--- config.mk ---
export PLATFORM = ihp-sg13g2
export DESIGN_NAME = stat_resp_misr
export DESIGN_NICKNAME = d
export VERILOG_FILES = /design/src/rtl/stat_resp_misr.sv
export SDC_FILE = /design/constraint.sdc
export NUM_CORES = 1
export LEC_CHECK = 0
export BUFFER_PORTS_ARGS = -buffer_cell sg13g2_buf_2
export CORE_ASPECT_RATIO = 0.5
export CORE_MARGIN = 20
export CORE_UTILIZATION = 25
export CTS_CLUSTER_DIAMETER = 30
export DETAILED_ROUTE_END_ITERATION = 16
export GPL_TIMING_DRIVEN = 0
export SYNTH_ARGS = -nofsm -noshare
export SYNTH_HDL_FRONTEND = slang
export SYNTH_SLANG_ARGS = --single-unit
--- constraint.sdc ---
create_clock -name clk -period 2.7 [get_ports clk]
set_clock_uncertainty 0.2 [all_clocks]
set_input_delay 0 -clock clk [delete_from_list [all_inputs] [get_ports clk]]
set_output_delay 0 -clock clk [all_outputs]
set_load 0.01 [all_outputs]
--- src/rtl/stat_resp_misr.sv ---
// stat_resp_misr - response compactor for the Stat_* combinational benchmarks.
//
// Folds one WIDTH-bit response vector per accepted handshake into a multiple-
// input signature register over a programmed number of patterns. At the end of
// the run, the block compares the signature against a golden value and reports
// pass/fail.
//
// Optional feature: define STAT_MISR_XMASK_EN to add the resp_mask input.
// Bits set in resp_mask are forced to 0 before compaction.
//
// Ports:
//   clk           clock, rising edge
//   rst           synchronous active-high reset
//   start         begin a run (honoured in IDLE and DONE only)
//   num_patterns  patterns to compact, sampled on an accepted start
//   golden        expected signature, sampled on an accepted start
//   resp_valid    response vector valid
//   resp_data     benchmark output vector (LSB = first output)
//   resp_mask     (STAT_MISR_XMASK_EN only) per-bit mask, 1 = ignore bit
//   resp_ready    block accepts a vector this cycle (state == RUN)
//   busy          high in RUN
//   done          high in DONE
//   pass          signature == golden, meaningful only while done
//   signature     current MISR state
//   count         vectors accepted in the current run
module stat_resp_misr #(
    parameter int unsigned     WIDTH = 18,
    parameter int unsigned     CNT_W = 16,
    parameter logic [WIDTH-1:0] POLY = 18'h00801,
    parameter logic [WIDTH-1:0] SEED = 18'h00000
) (
    input  logic             clk,
    input  logic             rst,
    input  logic             start,
    input  logic [CNT_W-1:0] num_patterns,
    input  logic [WIDTH-1:0] golden,
    input  logic             resp_valid,
    input  logic [WIDTH-1:0] resp_data,
`ifdef STAT_MISR_XMASK_EN
    input  logic [WIDTH-1:0] resp_mask,
`endif
    output logic             resp_ready,
    output logic             busy,
    output logic             done,
    output logic             pass,
    output logic [WIDTH-1:0] signature,
    output logic [CNT_W-1:0] count
);

    localparam logic [1:0] ST_IDLE = 2'd0;
    localparam logic [1:0] ST_RUN  = 2'd1;
    localparam logic [1:0] ST_DONE = 2'd2;

    logic [1:0]       state;
    logic [CNT_W-1:0] np_q;
    logic [WIDTH-1:0] golden_q;
    logic [WIDTH-1:0] data_eff;
    logic [WIDTH-1:0] sig_next;
    logic [CNT_W-1:0] count_next;
    logic             accept;

    assign resp_ready = (state == ST_RUN);
    assign busy       = (state == ST_RUN);
    assign done       = (state == ST_DONE);
    assign accept     = resp_valid && resp_ready;

`ifdef STAT_MISR_XMASK_EN
    assign data_eff = resp_data & ~resp_mask;
`else
    assign data_eff = resp_data;
`endif

    // Shift left one position. When the bit shifted out of the MSB is 1,
    // XOR POLY into the result as feedback. Then XOR in the new response.
    always_comb begin
        sig_next   = '0;
        count_next = '0;
        sig_next   = {signature[WIDTH-2:0], 1'b0}
                     ^ (signature[WIDTH-1] ? POLY : '0)
                     ^ data_eff;
        count_next = count + 1'b1;
    end

    always_ff @(posedge clk) begin
        if (rst) begin
            state     <= ST_IDLE;
            signature <= SEED;
            count     <= '0;
            pass      <= 1'b0;
            np_q      <= '0;
            golden_q  <= '0;
        end else begin
            case (state)
                ST_IDLE, ST_DONE: begin
                    if (start) begin
                        signature <= SEED;
                        count     <= '0;
                        if (num_patterns != '0) begin
                            np_q     <= num_patterns;
                            golden_q <= golden;
                            pass     <= 1'b0;
                            state    <= ST_RUN;
                        end else begin
                            // Empty run: the result is just the seed checked
                            // against the golden value on the port.
                            pass  <= (SEED == golden);
                            state <= ST_DONE;
                        end
                    end
                end
                ST_RUN: begin
                    if (accept) begin
                        signature <= sig_next;
                        count     <= count_next;
                        if (count_next == np_q) begin
                            pass  <= (sig_next == golden_q);
                            state <= ST_DONE;
                        end
                    end
                end
                default: state <= ST_IDLE;
            endcase
        end
    end

endmodule

* Word level (Yosys, flattened, before mapping) *
Cells that the tools add are included.
W data, S select, Z words.

word-level totals
  flip-flop bits (word level) = 71
  bits of input ports = 56
  output and inout bits = 38
  word-level logic and storage cells = 43

operators by class
  $add $sub $neg = 1
  eq/ne operators = 7
  muxes and demuxes = 17
  bitwise logic cells = 2
  reduce and logical (&&, ||, !) cells = 10

operators with widths
  operator                 number
  $mux W18                 2
  $pmux W18 S2             1
  $mux W16                 2
  $pmux W16 S2             1
  $eq A18 B18 Y1           1
  $logic_not A18 Y1        1
  $xor A18 B12 Y18         1
  $xor A18 B18 Y18         1
  $add A16 B1 Y16 const B  1
  $eq A16 B16 Y1           1
  $reduce_bool A16 Y1      1
  $mux W12                 1
  $reduce_and A3 Y1        3
  $mux W2                  4
  $mux W1                  4
  $ne A2 B1 Y1 const B     2
  $pmux W2 S2              1
  $reduce_and A4 Y1        1
  $eq A2 B1 Y1 const B     1
  $eq A2 B2 Y1 const B     1
  $logic_not A2 Y1         1
  $ne A2 B2 Y1 const B     1
  $pmux W1 S2              1
  $reduce_bool A2 Y1       1
  other kinds (2)          2

* Longest topological paths before layout *
Gate-level depths: netlist (run 1).

  depth after elaboration = 7
  gate-level depth with buffers = 11
  gate-level depth less buffers = 8

* Worst setup path before layout (run 1) *
Ideal clock, no wire load.

  path kind = reg-to-reg
  start = reg count[3]
  end = reg pass
  setup time = 0.118 ns
  arrival time = 1.504 ns
  required time = 2.382 ns
  setup slack = 0.878 ns
  cell stages (with the launch flop) = 9
  path buffers = 1
  period minus slack after synthesis = 1.822 ns
  path through = dfrbpq_1 > buf_16 > nand4_1 > nor4_1 > mux2_1 > a221oi_1 > and4_1 > a21oi_2 > mux2_1

between the ends
  cells in the longest elaborated chain, start to end = 4

RTL lines
  what                         line  RTL
  start, declared              47    output logic [CNT_W-1:0] count
  start signal, assigned       114   count <= count_next;
  $add A16 B1 Y16              81    count_next = count + 1'b1;
  $eq A16 B16 Y1               115   if (count_next == np_q) begin
  $ne A2 B1 Y1 (no line)       n/a
  $reduce_and A4 Y1 (no line)  n/a
  end signal, assigned         106   pass <= (SEED == golden);
  end signal, assigned         116   pass <= (sig_next == golden_q);
  end, declared                45    output logic pass,

No other way between the ends.
A chain may end at the register's enable or synchronous reset.

* Worst setup path after layout (run 1) *
  start = reg count[3]
  end = reg state[0]

between the ends
  cells in the longest elaborated chain, start to end = 4

RTL lines
  what                         line  RTL
  $add A16 B1 Y16              81
  $eq A16 B16 Y1               115
  $ne A2 B1 Y1 (no line)       n/a
  $reduce_and A3 Y1 (no line)  n/a
  end signal, assigned         86    state <= ST_IDLE;
  end signal, assigned         117   state <= ST_DONE;
  end signal, assigned         121   default: state <= ST_IDLE;
  end, declared                54    logic [1:0] state;

No other way between the ends.

==> results.json, run 1 <==
{
  "synth_mux_area_share_pct": 1.93,
  "yosysSeqAreaShare_pct": 46.2,
  "failed_checks": "fanout limit",
  "core_mm2": 0.0287,
  "synth_comb_area_leader": "simple AND/OR/NAND/NOR gates",
  "synth_top_area_cell": "dfrbpq_1",
  "cts_max_level": 4,
  "cts_root_buf": "buf_8",
  "synth_compound_area_share_pct": 11.6,
  "dr.pass1.iters": 4,
  "cts_made_buffers": 17,
  "drive_above_1_share_pct": 15.7,
  "ys_ff_latch": 71,
  "crit_required_ns": 2.67,
  "power_density_mw_per_mm2": 284,
  "whs_endpoint": "np_q[11]$_SDFFE_PP0P_",
  "dp_hpwl_mm": 15.5,
  "power.leakage_nw": 1180,
  "vias_per_cell": 5.43,
  "place_area_mm2": 0.00905,
  "r2r_start": "count[3]$_SDFFE_PP0P_",
  "pin_count": 94,
  "ir_worst_vdd_mv": 14.1,
  "holdCritPathClass": "primary input to flop",
  "ys.flop_type": "dfrbpq_1",
  "gp_congestion": 0.470,
  "worstSetupStartpointType": "flop",
  "cts.sinks": 71,
  "dr_wl_metal3_mm": 7.12,
  "die-area_mm2": 0.0464,
  "yosysWarnings": 1,
  "grtUsageTotal_pct": 5.76,
  "die_x_um": 285,
  "crit_fanout": 8,
  "p_sw_w": 0.000566,
  "fillers": 1824,
  "antenna_cells": 0,
  "hold_start": "num_patterns[11]",
  "rsz0062_at_grt": "false",
  "cts_resized": 0,
  "final_area_mm2": 0.0109,
  "taps": 0,
  "avgRoutedWirePerCell_um": 25.9,
  "cts_hold_buf": 65,
  "power_switching_share_pct": 18.3,
  "syn-mean-instance-area_um2": 15.4,
  "yosys.area_share.simple_pct": 24.7,
  "comb_power_share_pct": 10.2,
  "netlist_area_mm2": 0.00752,
  "holdPathStages": 4,
  "rows": 31,
  "pwr-share-seq_pct": 48.4,
  "p_clk_share_pct": 41.4,
  "wl_metal4_um": 651,
  "fin_setup_tns_ns": 0,
  "initial_utilization_pct": 26.2,
  "dr_total_vias": 4158,
  "fin_crit_ns": 2.52,
  "setup_viol": 0,
  "insertion_delay_ns": 0.30,
  "tritoncts": "done",
  "hold_violations": 0,
  "area.growth.synth_to_final_pct": 45.1,
  "crit_arrival_ns": 2.50,
  "wl_metal2_mm": 12.0,
  "power.internal_w": 0.00253,
  "synthXorXnorAreaFrac_pct": 9.46,
  "rrSetupSlack_ns": 0.18,
  "finalMaxSlewViolations": 0,
  "drt_iter0_drc": 264,
  "tightest_slew_ns": 0.322,
  "clk_pin_slew_ns": 0.03,
  "ys_types": 33,
  "drcViolationCount": 0,
  "cts_buffer_depth": 2,
  "die_y_um": 163,
  "fmax_mhz": 396,
  "fin_nets": 815,
  "synth_cells": 487,
  "r2r_end": "state[0]$_SDFFE_PP0P_",
  "io_buffers": 92,
  "grt_max_degree": 17,
  "fin_crit_sh_pct": 93.5,
  "grt_pass1_vias": 4470,
  "netlist_top_cells_area": "dfrbpq_1, nand2_1, a21oi_1, xnor2_1, xor2_1",
  "antenna_found_initial": 0,
  "endpoint_kind": "flop",
  "max_cap_viol_count": 0,
  "reg2reg_depth": 10,
  "grt_pass1_wl_mm": 30.4,
  "crit_type": "flop to flop",
  "max-slew-margin-rel_pct": 87.2,
  "wl_mm": 19.8,
  "drv_fanout": 1,
  "outcome": "complete, but fails checks",
  "cts_setup_buffers": 0,
  "synth_top_area_share_pct": 46.2,
  "grt.overflow.total": 0,
  "drtAntennaViolNets": 0
}
## flip-flops by register name, indices dropped and copies added, names as in the netlist
| register | cells |
|---|---|
| signature | 18 |
| count | 16 |
| golden_q | 18 |
| state | 2 |
| np_q | 16 |
| pass | 1 |
## kinds of logic (layout without fill, tap and decap cells)
family                    after synthesis  in the layout
other                                   1             71
and+or+nand+nor                       217            217
DFF                                    71             71
xor gates and xnor gates               49             49
AOI/OAI and AO/OA                      92             92
muxes                                   8              8
buffers and inverters                  49            258
## worst max-delay path by stage
| stage | from | end | slack (ns) | cells after the start |
|---|---|---|---|---|
| finish | count[3]$_SDFFE_PP0P_ | state[0]$_SDFFE_PP0P_ | 0.18 | 10 |
| global route | count[3]$_SDFFE_PP0P_ | state[0]$_SDFFE_PP0P_ | 0.01 | 10 |
| CTS | count[3]$_SDFFE_PP0P_ | state[0]$_SDFFE_PP0P_ | 0.18 | 10 |
| detailed placement | count[3]$_SDFFE_PP0P_ | pass$_SDFFE_PP0P_ | 0.52 | 9 |
| global placement | count[3]$_SDFFE_PP0P_ | pass$_SDFFE_PP0P_ | 0.68 | 8 |
| floorplan | count[3]$_SDFFE_PP0P_ | pass$_SDFFE_PP0P_ | 0.88 | 8 |
## cell type report
class | count | area (um^2) | area share [%]
Multi-Input combinational cell | 366 | 3590 | 32.9
Sequential cell | 71 | 3480 | 31.9
Timing Repair Buffer | 183 | 2080 | 19.1
Clock buffer | 17 | 749 | 6.87
Tie cell | 71 | 515 | 4.72
Buffer | 39 | 392 | 3.59
Inverter | 10 | 54.4 | 0.499
Clock inverter | 9 | 49.0 | 0.449
## power groups by stage
| stage | logic [W] | registers, W | clock network (W) |
|---|---|---|---|
| after CTS | 0.000314 | 0.00150 | 0.00130 |
| final | 0.000317 | 0.00150 | 0.00128 |
| after global placement | 0.000237 | 0.00151 | 0 |
| after floorplan | 0.000149 | 0.00151 | 0 |
| after global routing | 0.000349 | 0.00150 | 0.00133 |
| after detailed placement | 0.000252 | 0.00151 | 0 |
## layer usage
metal   track usage [%]  vias to the layer above  part of all wire (%)
Metal1                -                     2198                     -
Metal2             16.3                     1859                    61
Metal3             7.72                      101                    36
Metal4           0.0665                        0                   3.3
Metal5                0                        -                     0
## per-stage QoR
stage	hold slack, ns	util (%)	std cells	total power (W)	worst slack (ns)
4_1_cts	0.0374	38.0	766	0.00311	0.185
3_5_place_dp	-0.0155	31.6	675	0.00176	0.522
6_report	0.0569	38.0	766	0.00310	0.176
3_3_place_gp	-0.0204	30.9	649	0.00175	0.683
2_1_floorplan	-0.0942	-	557	0.00165	0.878
5_1_grt	0.0587	38.0	766	0.00318	0.0114
## cells in the mapped netlist, drive strengths merged (3+ instances only)
cell    count
nand3b      3
xnor2      28
nor2b       7
dfrbpq     71
nor4       11
and2        5
a21oi      61
or2         3
nand2b      3
nor3       13
nor2       31
inv        10
buf        39
mux2        8
a21o        4
o21ai      17
nand3      25
xor2       21
nand2      92
nand4      16
or4         3
a22oi       9
## worst max-delay path: stages (launching register included)
cell and delay, ns:
dfrbpq_1 0.22, buf_16 0.10, buf_1 0.14, nand4_1 0.30, nor4_1 0.32, mux2_1 0.24
a221oi_1 0.09, and4_1 0.23, a21o_1 0.13, a21oi_1 0.06, dlygate4sd3_1 0.38
## placed cells by master, fill, tap and decap left out, types with 2 or more instances in the layout
cell type	netlist	final
a21o_1	4	4
a21oi_1	60	60
a22oi_1	9	9
and2_1	5	5
and4_1	2	2
buf_1	31	57
buf_16	1	17
buf_2	3	95
buf_8	4	5
dfrbpq_1	71	71
dlygate4sd3_1	0	65
inv_1	10	19
mux2_1	8	8
nand2_1	92	92
nand2b_1	3	3
nand3_1	25	25
nand3b_1	3	3
nand4_1	16	16
nor2_1	30	30
nor2b_1	7	7
nor3_1	13	13
nor4_1	10	10
o21ai_1	17	17
or2_1	3	3
or3_1	2	2
or4_1	3	3
tiehi	1	71
xnor2_1	28	28
xor2_1	21	21
Power figures use the tool's default switching activity.
==> inputs of run 2 (changes only) <==
- SETUP_SLACK_MARGIN: not set -> 0.5
==> run 2 against run 1 <==
Compared with the run above: the run still ends with fanout limit unresolved; critical path depth increased by 3; sequential power about the same; critical path type unchanged; combinational power decreased by 1%; routed wire length about the same; global-route usage about the same; cell area decreased by 0.40%; hold slack about the same; sequential cell count unchanged; sequential share of layout area increased by 0.13 points; maximum frequency increased by 23%; register-to-register slack improved by 0.47 ns.
==> results.json, run 2 (synthesis results as in run 1) <==
{
  "holdPathStages": 4,
  "insertion_delay_ns": 0.30,
  "worstSetupStartpointType": "flop",
  "mostFrequentLayoutCells": "buf_2, nand2_1, dfrbpq_1, tiehi",
  "failed_checks": "fanout limit",
  "reg2reg_depth": 13,
  "area.growth.synth_to_final_pct": 44.5,
  "dr.pass1.iters": 4,
  "dr_total_vias": 4156,
  "holdCritPathClass": "primary input to flop",
  "fin_crit_sh_pct": 76.1,
  "drtAntennaViolNets": 0,
  "rows": 31,
  "grt_pass1_vias": 4435,
  "reg_top3": "golden_q (18), signature (18)",
  "initial_utilization_pct": 26.2,
  "die_x_um": 285,
  "r2r_end": "count[15]$_SDFFE_PP0P_",
  "die-area_mm2": 0.0464,
  "rrSetupSlack_ns": 0.65,
  "cts.sinks": 71,
  "max_cap_viol_count": 0,
  "pre_cts_slack_ns": 0.522,
  "setup_viol": 0,
  "tightest_slew_ns": 0.333,
  "grtUsageTotal_pct": 5.73,
  "finalMaxSlewViolations": 0,
  "max-slew-margin-rel_pct": 86.7,
  "fin_nets": 811,
  "drt_iter0_drc": 265,
  "power_density_mw_per_mm2": 285,
  "cts_made_buffers": 17,
  "hold_violations": 0,
  "outcome": "complete, but fails checks",
  "whs_endpoint": "golden_q[16]$_SDFFE_PP0P_",
  "r2r_start": "state[0]$_SDFFE_PP0P_",
  "stdcell_count": 762,
  "grt.overflow.total": 0,
  "grt_pass1_wl_mm": 30.2,
  "antenna_found_initial": 0,
  "final_area_mm2": 0.0109,
  "grt_max_degree": 17,
  "taps": 0,
  "clk_pin_slew_ns": 0.03,
  "fin_setup_tns_ns": 0,
  "layout_commonest_cell": "buf_2",
  "drcViolationCount": 0,
  "core_mm2": 0.0287,
  "io_buffers": 92,
  "fin_ws_ns": 0.645,
  "die_y_um": 163,
  "cts_max_level": 4,
  "fmax_mhz": 487,
  "crit_required_ns": 2.67,
  "crit_fanout": 8,
  "rsz0062_at_grt": "false",
  "gp_congestion": 0.470,
  "cts_buffer_depth": 2,
  "pin_count": 94,
  "tritoncts": "done",
  "wl_mm": 19.8,
  "power.leakage_nw": 1180,
  "dp_hpwl_mm": 15.5,
  "ir_worst_vdd_mv": 14.0,
  "antenna_cells": 0,
  "cts_root_buf": "buf_8",
  "endpoint_kind": "flop",
  "drv_fanout": 1,
  "drive_above_1_share_pct": 16.5,
  "crit_type": "flop to flop",
  "place_area_mm2": 0.00905,
  "vias_per_cell": 5.45,
  "power.total_w": 0.00309,
  "place_inst": 675,
  "avgRoutedWirePerCell_um": 26.0,
  "crit_arrival_ns": 2.02,
  "fin_crit_ns": 2.05,
  "hold_start": "golden[16]"
}
-- run 2: cell types whose count changed in the layout (fill, tap and decap cells not counted), sizes merged --
cell,previous run,this run
dlygate4sd3,65,60
buf,174,175
-- run 2: worst max-delay path by stage --
| stage | to | slack, ns | cells past startpoint | startpoint |
|---|---|---|---|---|
| floorplan | pass$_SDFFE_PP0P_ | 0.88 | 8 | count[3]$_SDFFE_PP0P_ |
| global route | state[1]$_SDFFE_PP0P_ | 0.53 | 10 | count[3]$_SDFFE_PP0P_ |
| finish | count[15]$_SDFFE_PP0P_ | 0.65 | 13 | state[0]$_SDFFE_PP0P_ |
| global placement | pass$_SDFFE_PP0P_ | 0.68 | 8 | count[3]$_SDFFE_PP0P_ |
| detailed placement | pass$_SDFFE_PP0P_ | 0.52 | 9 | count[3]$_SDFFE_PP0P_ |
| CTS | signature[12]$_SDFFE_PP0P_ | 0.53 | 13 | state[0]$_SDFFE_PP0P_ |
-- run 2: what timing repair did --
action | in CTS | in global routing
setup buffers | 1 | 0
endpoints found under the setup margin | 1 | 22
hold buffers | 60 | 0
hold endpoints to repair | 66 | 0
pin swaps | 1 | 0
gates resized for setup | 1 | 4
-- run 2: report_power, final --
group          total [W]  internal (W)  switching (W)
clock            0.00128      0.000896       0.000387
combinational   0.000313      0.000152       0.000160
sequential       0.00150       0.00148      0.0000208
total            0.00309       0.00252       0.000568
-- run 2: area by class of cell --
type                       count  area, um^2
clock inverter                 9        49.0
inverter                      10        54.4
fill                        1822       17800
buffer                        39         392
tie                           71         515
multi-input combinational    366        3610
timing repair buffer         179        2020
clock buffer                  17         749
sequential                    71        3480
-- run 2: per-stage QoR --
step | util (%) | hold slack [ns]
after floorplan | - | -0.0942
after global placement | 30.9 | -0.0204
after detailed placement | 31.6 | -0.0155
after CTS | 37.8 | 0.0374
after global routing | 37.9 | 0.0587
final | 37.9 | 0.0571
-- run 2: worst max-delay path: stages (launching register included) --
cell	delay (ns)
dfrbpq_1	0.22
nand2b_1	0.07
buf_2	0.11
inv_1	0.09
buf_2	0.16
and2_1	0.11
buf_1	0.12
or2_1	0.10
buf_1	0.17
buf_2	0.15
buf_1	0.20
nand3_1	0.13
o21ai_1	0.06
nor2_1	0.05
-- run 2: per-layer routing --
layer   up-vias  GRT usage [%]  routed length, um
Metal2     1872           16.2              12100
Metal3       89           7.67               7100
Metal5        -              0                  0
Metal1     2195              -                  -
Metal4        0         0.0665                569
==> inputs of run 3 (changes only) <==
- ABC_AREA: not set -> 1
- clock period: 2.7 -> 1.8 ns (I/O delays scaled with it)
==> run 3 against run 2 <==
Compared with the run above: count of clock-buffer cells in the layout stayed put; cell count is 7.0% higher; hold slack worse by 0.24 ns; register-to-register slack worse by 1.2 ns; the run ends with hold timing, fanout limit, setup timing unresolved; synthesized cell count is 2.5% higher; via count is 7.8% higher; non-clock buffer count is 29 higher; sequential share of layout area is 2.6 points lower; routed wire length is 9.7% higher; first-iteration DRC count is 4.9% higher; worst setup slack worse by 1.2 ns.
==> results.json, run 3 <==
{
  "cts_root_buf": "buf_8",
  "power.internal_w": 0.00406,
  "holdCritPathClass": "primary input to flop",
  "synth_top_cells_by_count": "dfrbpq_1, inv_1, nand2_1",
  "netlist_top_cells_area": "dfrbpq_1, a21oi_1, xnor2_1, nand2_1, o21ai_1",
  "worst-path-buf-inv": 3,
  "dr.pass1.iters": 4,
  "ys.flop_type": "dfrbpq_1",
  "synth_top_area_share_pct": 48.1,
  "dp_hpwl_mm": 15.1,
  "mostFrequentLayoutCells": "buf_2, inv_1, tiehi, dfrbpq_1, dlygate4sd3_1",
  "dr_wl_metal3_mm": 7.28,
  "drtAntennaViolNets": 0,
  "crit_path_frequent_cell": "nand2_2",
  "crit_fanout": 3,
  "crit_family": "simple AND/OR/NAND/NOR gates",
  "fillers": 1624,
  "drv_fanout": 1,
  "hold_violations": 4,
  "power.total_w": 0.00508,
  "worstSetupStartpointType": "flop",
  "path_cells": "buf_8 -> nand3_1 -> buf_4 -> nor3_2 -> nand4_1 -> nor3_2 -> nand3_1 -> nor3_2 -> buf_1 -> nand2_2 -> nand2_2 -> nand3_1 -> nand2_1 -> nand3_1 -> nand2_2 -> nand2_2 -> nand2_2 -> nand2_2 -> nor2_2",
  "pwr-share-seq_pct": 45.6,
  "fin_crit_ns": 2.31,
  "tritoncts": "done",
  "syn-mean-instance-area_um2": 14.5,
  "wl_metal4_mm": 1.33,
  "drt_iter0_drc": 278,
  "vias_per_cell": 5.50,
  "whs_ns": -0.183,
  "synth_cells": 499,
  "die_y_um": 160,
  "crit_required_ns": 1.77,
  "drive_above_1_share_pct": 26.3,
  "place_inst": 683,
  "power_switching_share_pct": 20.2,
  "crit_arrival_ns": 2.28,
  "rows": 31,
  "die_x_um": 281,
  "p_clk_share_pct": 38.0,
  "cts_max_level": 4,
  "p_sw_w": 0.00103,
  "netlist_area_mm2": 0.00724,
  "grt_util_metal3_pct": 7.49,
  "area.growth.synth_to_final_pct": 64.0,
  "cts.sinks": 71,
  "crit_type": "flop to flop",
  "yosysWarnings": 1,
  "reg_top3": "golden_q (18), signature (18)",
  "grt-busiest-layer": "Metal2",
  "clk_pin_slew_ns": 0.03,
  "yosysSeqAreaShare_pct": 48.1,
  "pin_count": 94,
  "rrSetupSlack_ns": -0.51,
  "fin_ws_ns": -0.508,
  "avgRoutedWirePerCell_um": 26.6,
  "finalMaxSlewViolations": 0,
  "critical-path-max-stage-delay_ns": 0.19,
  "fmax_mhz": 433,
  "ys_ff_latch": 71,
  "fin_nets": 864,
  "metal4_usage_pct": 0.296,
  "endpoint_kind": "flop",
  "antenna_found_initial": 0,
  "grt_max_degree": 17,
  "initial_utilization_pct": 25.7,
  "comb_power_share_pct": 16.4,
  "wl_metal2_mm": 13.1,
  "setup_viol": 5,
  "core_mm2": 0.0281,
  "cts_buffer_depth": 2,
  "tightest_slew_ns": 0.279,
  "power_density_mw_per_mm2": 428,
  "max-slew-margin-rel_pct": 88.9,
  "max_cap_viol_count": 0,
  "cp_slowest_cell": "dfrbpq_2",
  "synth_top_area_cell": "dfrbpq_1",
  "grt.overflow.total": 0,
  "fin_setup_tns_ns": -1.85,
  "antenna_cells": 0,
  "insertion_delay_ns": 0.29,
  "dr_total_vias": 4481,
  "io_buffers": 92,
  "layout_commonest_cell": "buf_2",
  "power.leakage_nw": 1130,
  "wl_mm": 21.7,
  "stdcell_count": 815,
  "fin_crit_sh_pct": 128,
  "die-area_mm2": 0.0450,
  "grtUsageTotal_pct": 5.88,
  "failed_checks": "hold timing, fanout limit, setup timing",
  "taps": 0,
  "grt_pass1_vias": 4143,
  "ys_types": 23,
  "gp_congestion": 0.474,
  "rsz0062_at_grt": "true",
  "outcome": "complete, but fails checks",
  "ir_worst_vdd_mv": 6.57,
  "synth.most_common_cell": "dfrbpq_1",
  "grt_use_metal2_pct": 16.7,
  "fin_util_pct": 42.2,
  "drcViolationCount": 0,
  "grt_pass1_wl_mm": 30.0,
  "cts_made_buffers": 17
}
-- run 3: cell types whose count changed in the layout (fill, tap and decap cells not counted), moves of 13 or more --
cell	change
inv_1	+54
nand2_1	-46
o21ai_1	+26
nand2_2	+18
a21oi_1	-17
a21oi_2	+15
buf_8	+13
-- run 3: per-layer routing --
metal	up-vias	share of wire, %
Metal1	2246	-
Metal2	2063	60
Metal3	172	34
Metal4	0	6.1
Metal5	-	0
-- run 3: stage by stage --
stage               instance area (um^2)  setup WS (ns)  hold WS (ns)
global route                       11900         -0.772        -0.188
floorplan                           7770         -0.245       -0.0642
global placement                    8610         -0.492        0.0155
finish                             11900         -0.508        -0.183
detailed placement                  8770         -0.592        0.0196
CTS                                10800         -0.407        -0.201
-- run 3: worst register-to-register path, stage delays in order, from the launching register on --
cell	delay [ns]
dfrbpq_2	0.19
buf_8	0.07
nand3_1	0.06
buf_4	0.09
nor3_2	0.09
nand4_1	0.17
nor3_2	0.15
nand3_1	0.17
nor3_2	0.15
buf_1	0.12
nand2_2	0.07
nand2_2	0.04
nand3_1	0.10
nand2_1	0.07
nand3_1	0.13
nand2_2	0.08
nand2_2	0.07
nand2_2	0.04
nand2_2	0.05
nor2_2	0.07
-- run 3: area by class of cell --
cell class	count	area (um^2)	share of cell area (%)
clock buffers	17	749	6.31
clock inverters	9	49.0	0.413
multi-input cells	329	3360	28.3
flip-flops and latches	71	3490	29.4
repair buffers	220	2770	23.3
plain buffers	27	513	4.33
tie cells	71	515	4.34
inverters	71	430	3.62
-- run 3: final timing paths --
| path | start | endpoint | cells after the start |
|---|---|---|---|
| worst max-delay path | count[0]$_SDFFE_PP0P_ | pass$_SDFFE_PP0P_ | 19 |
| worst min register to register | golden_q[6]$_SDFFE_PP0P_ | golden_q[6]$_SDFFE_PP0P_ | 2 |
| worst min-delay path | resp_data[0] | signature[0]$_SDFFE_PP0P_ | 4 |
| worst max register to register | count[0]$_SDFFE_PP0P_ | pass$_SDFFE_PP0P_ | 19 |
-- run 3: cell families after synthesis --
group	share of synthesized area [%]
compound gates	15.2
simple gates	19.5
other cells	0.100
flops	48.1
buf+inv	8.77
xor+xnor	8.42
-- run 3: repair_timing --
item / 4_1_cts / 5_1_grt
hold buffers: 52 / 16
pin swaps: 12 / 19
resized for setup: 58 / 105
hold endpoints to repair: 62 / 20
setup buffers: 16 / 22
endpoints found under the setup margin: 72 / 68
-- run 3: power by group through the flow --
stage               logic (W)  clock network (W)  registers (W)
finish               0.000835            0.00193        0.00232
global route         0.000897            0.00202        0.00233
CTS                  0.000668            0.00194        0.00232
detailed placement   0.000505                  0        0.00233
global placement     0.000478                  0        0.00233
floorplan            0.000288                  0        0.00233
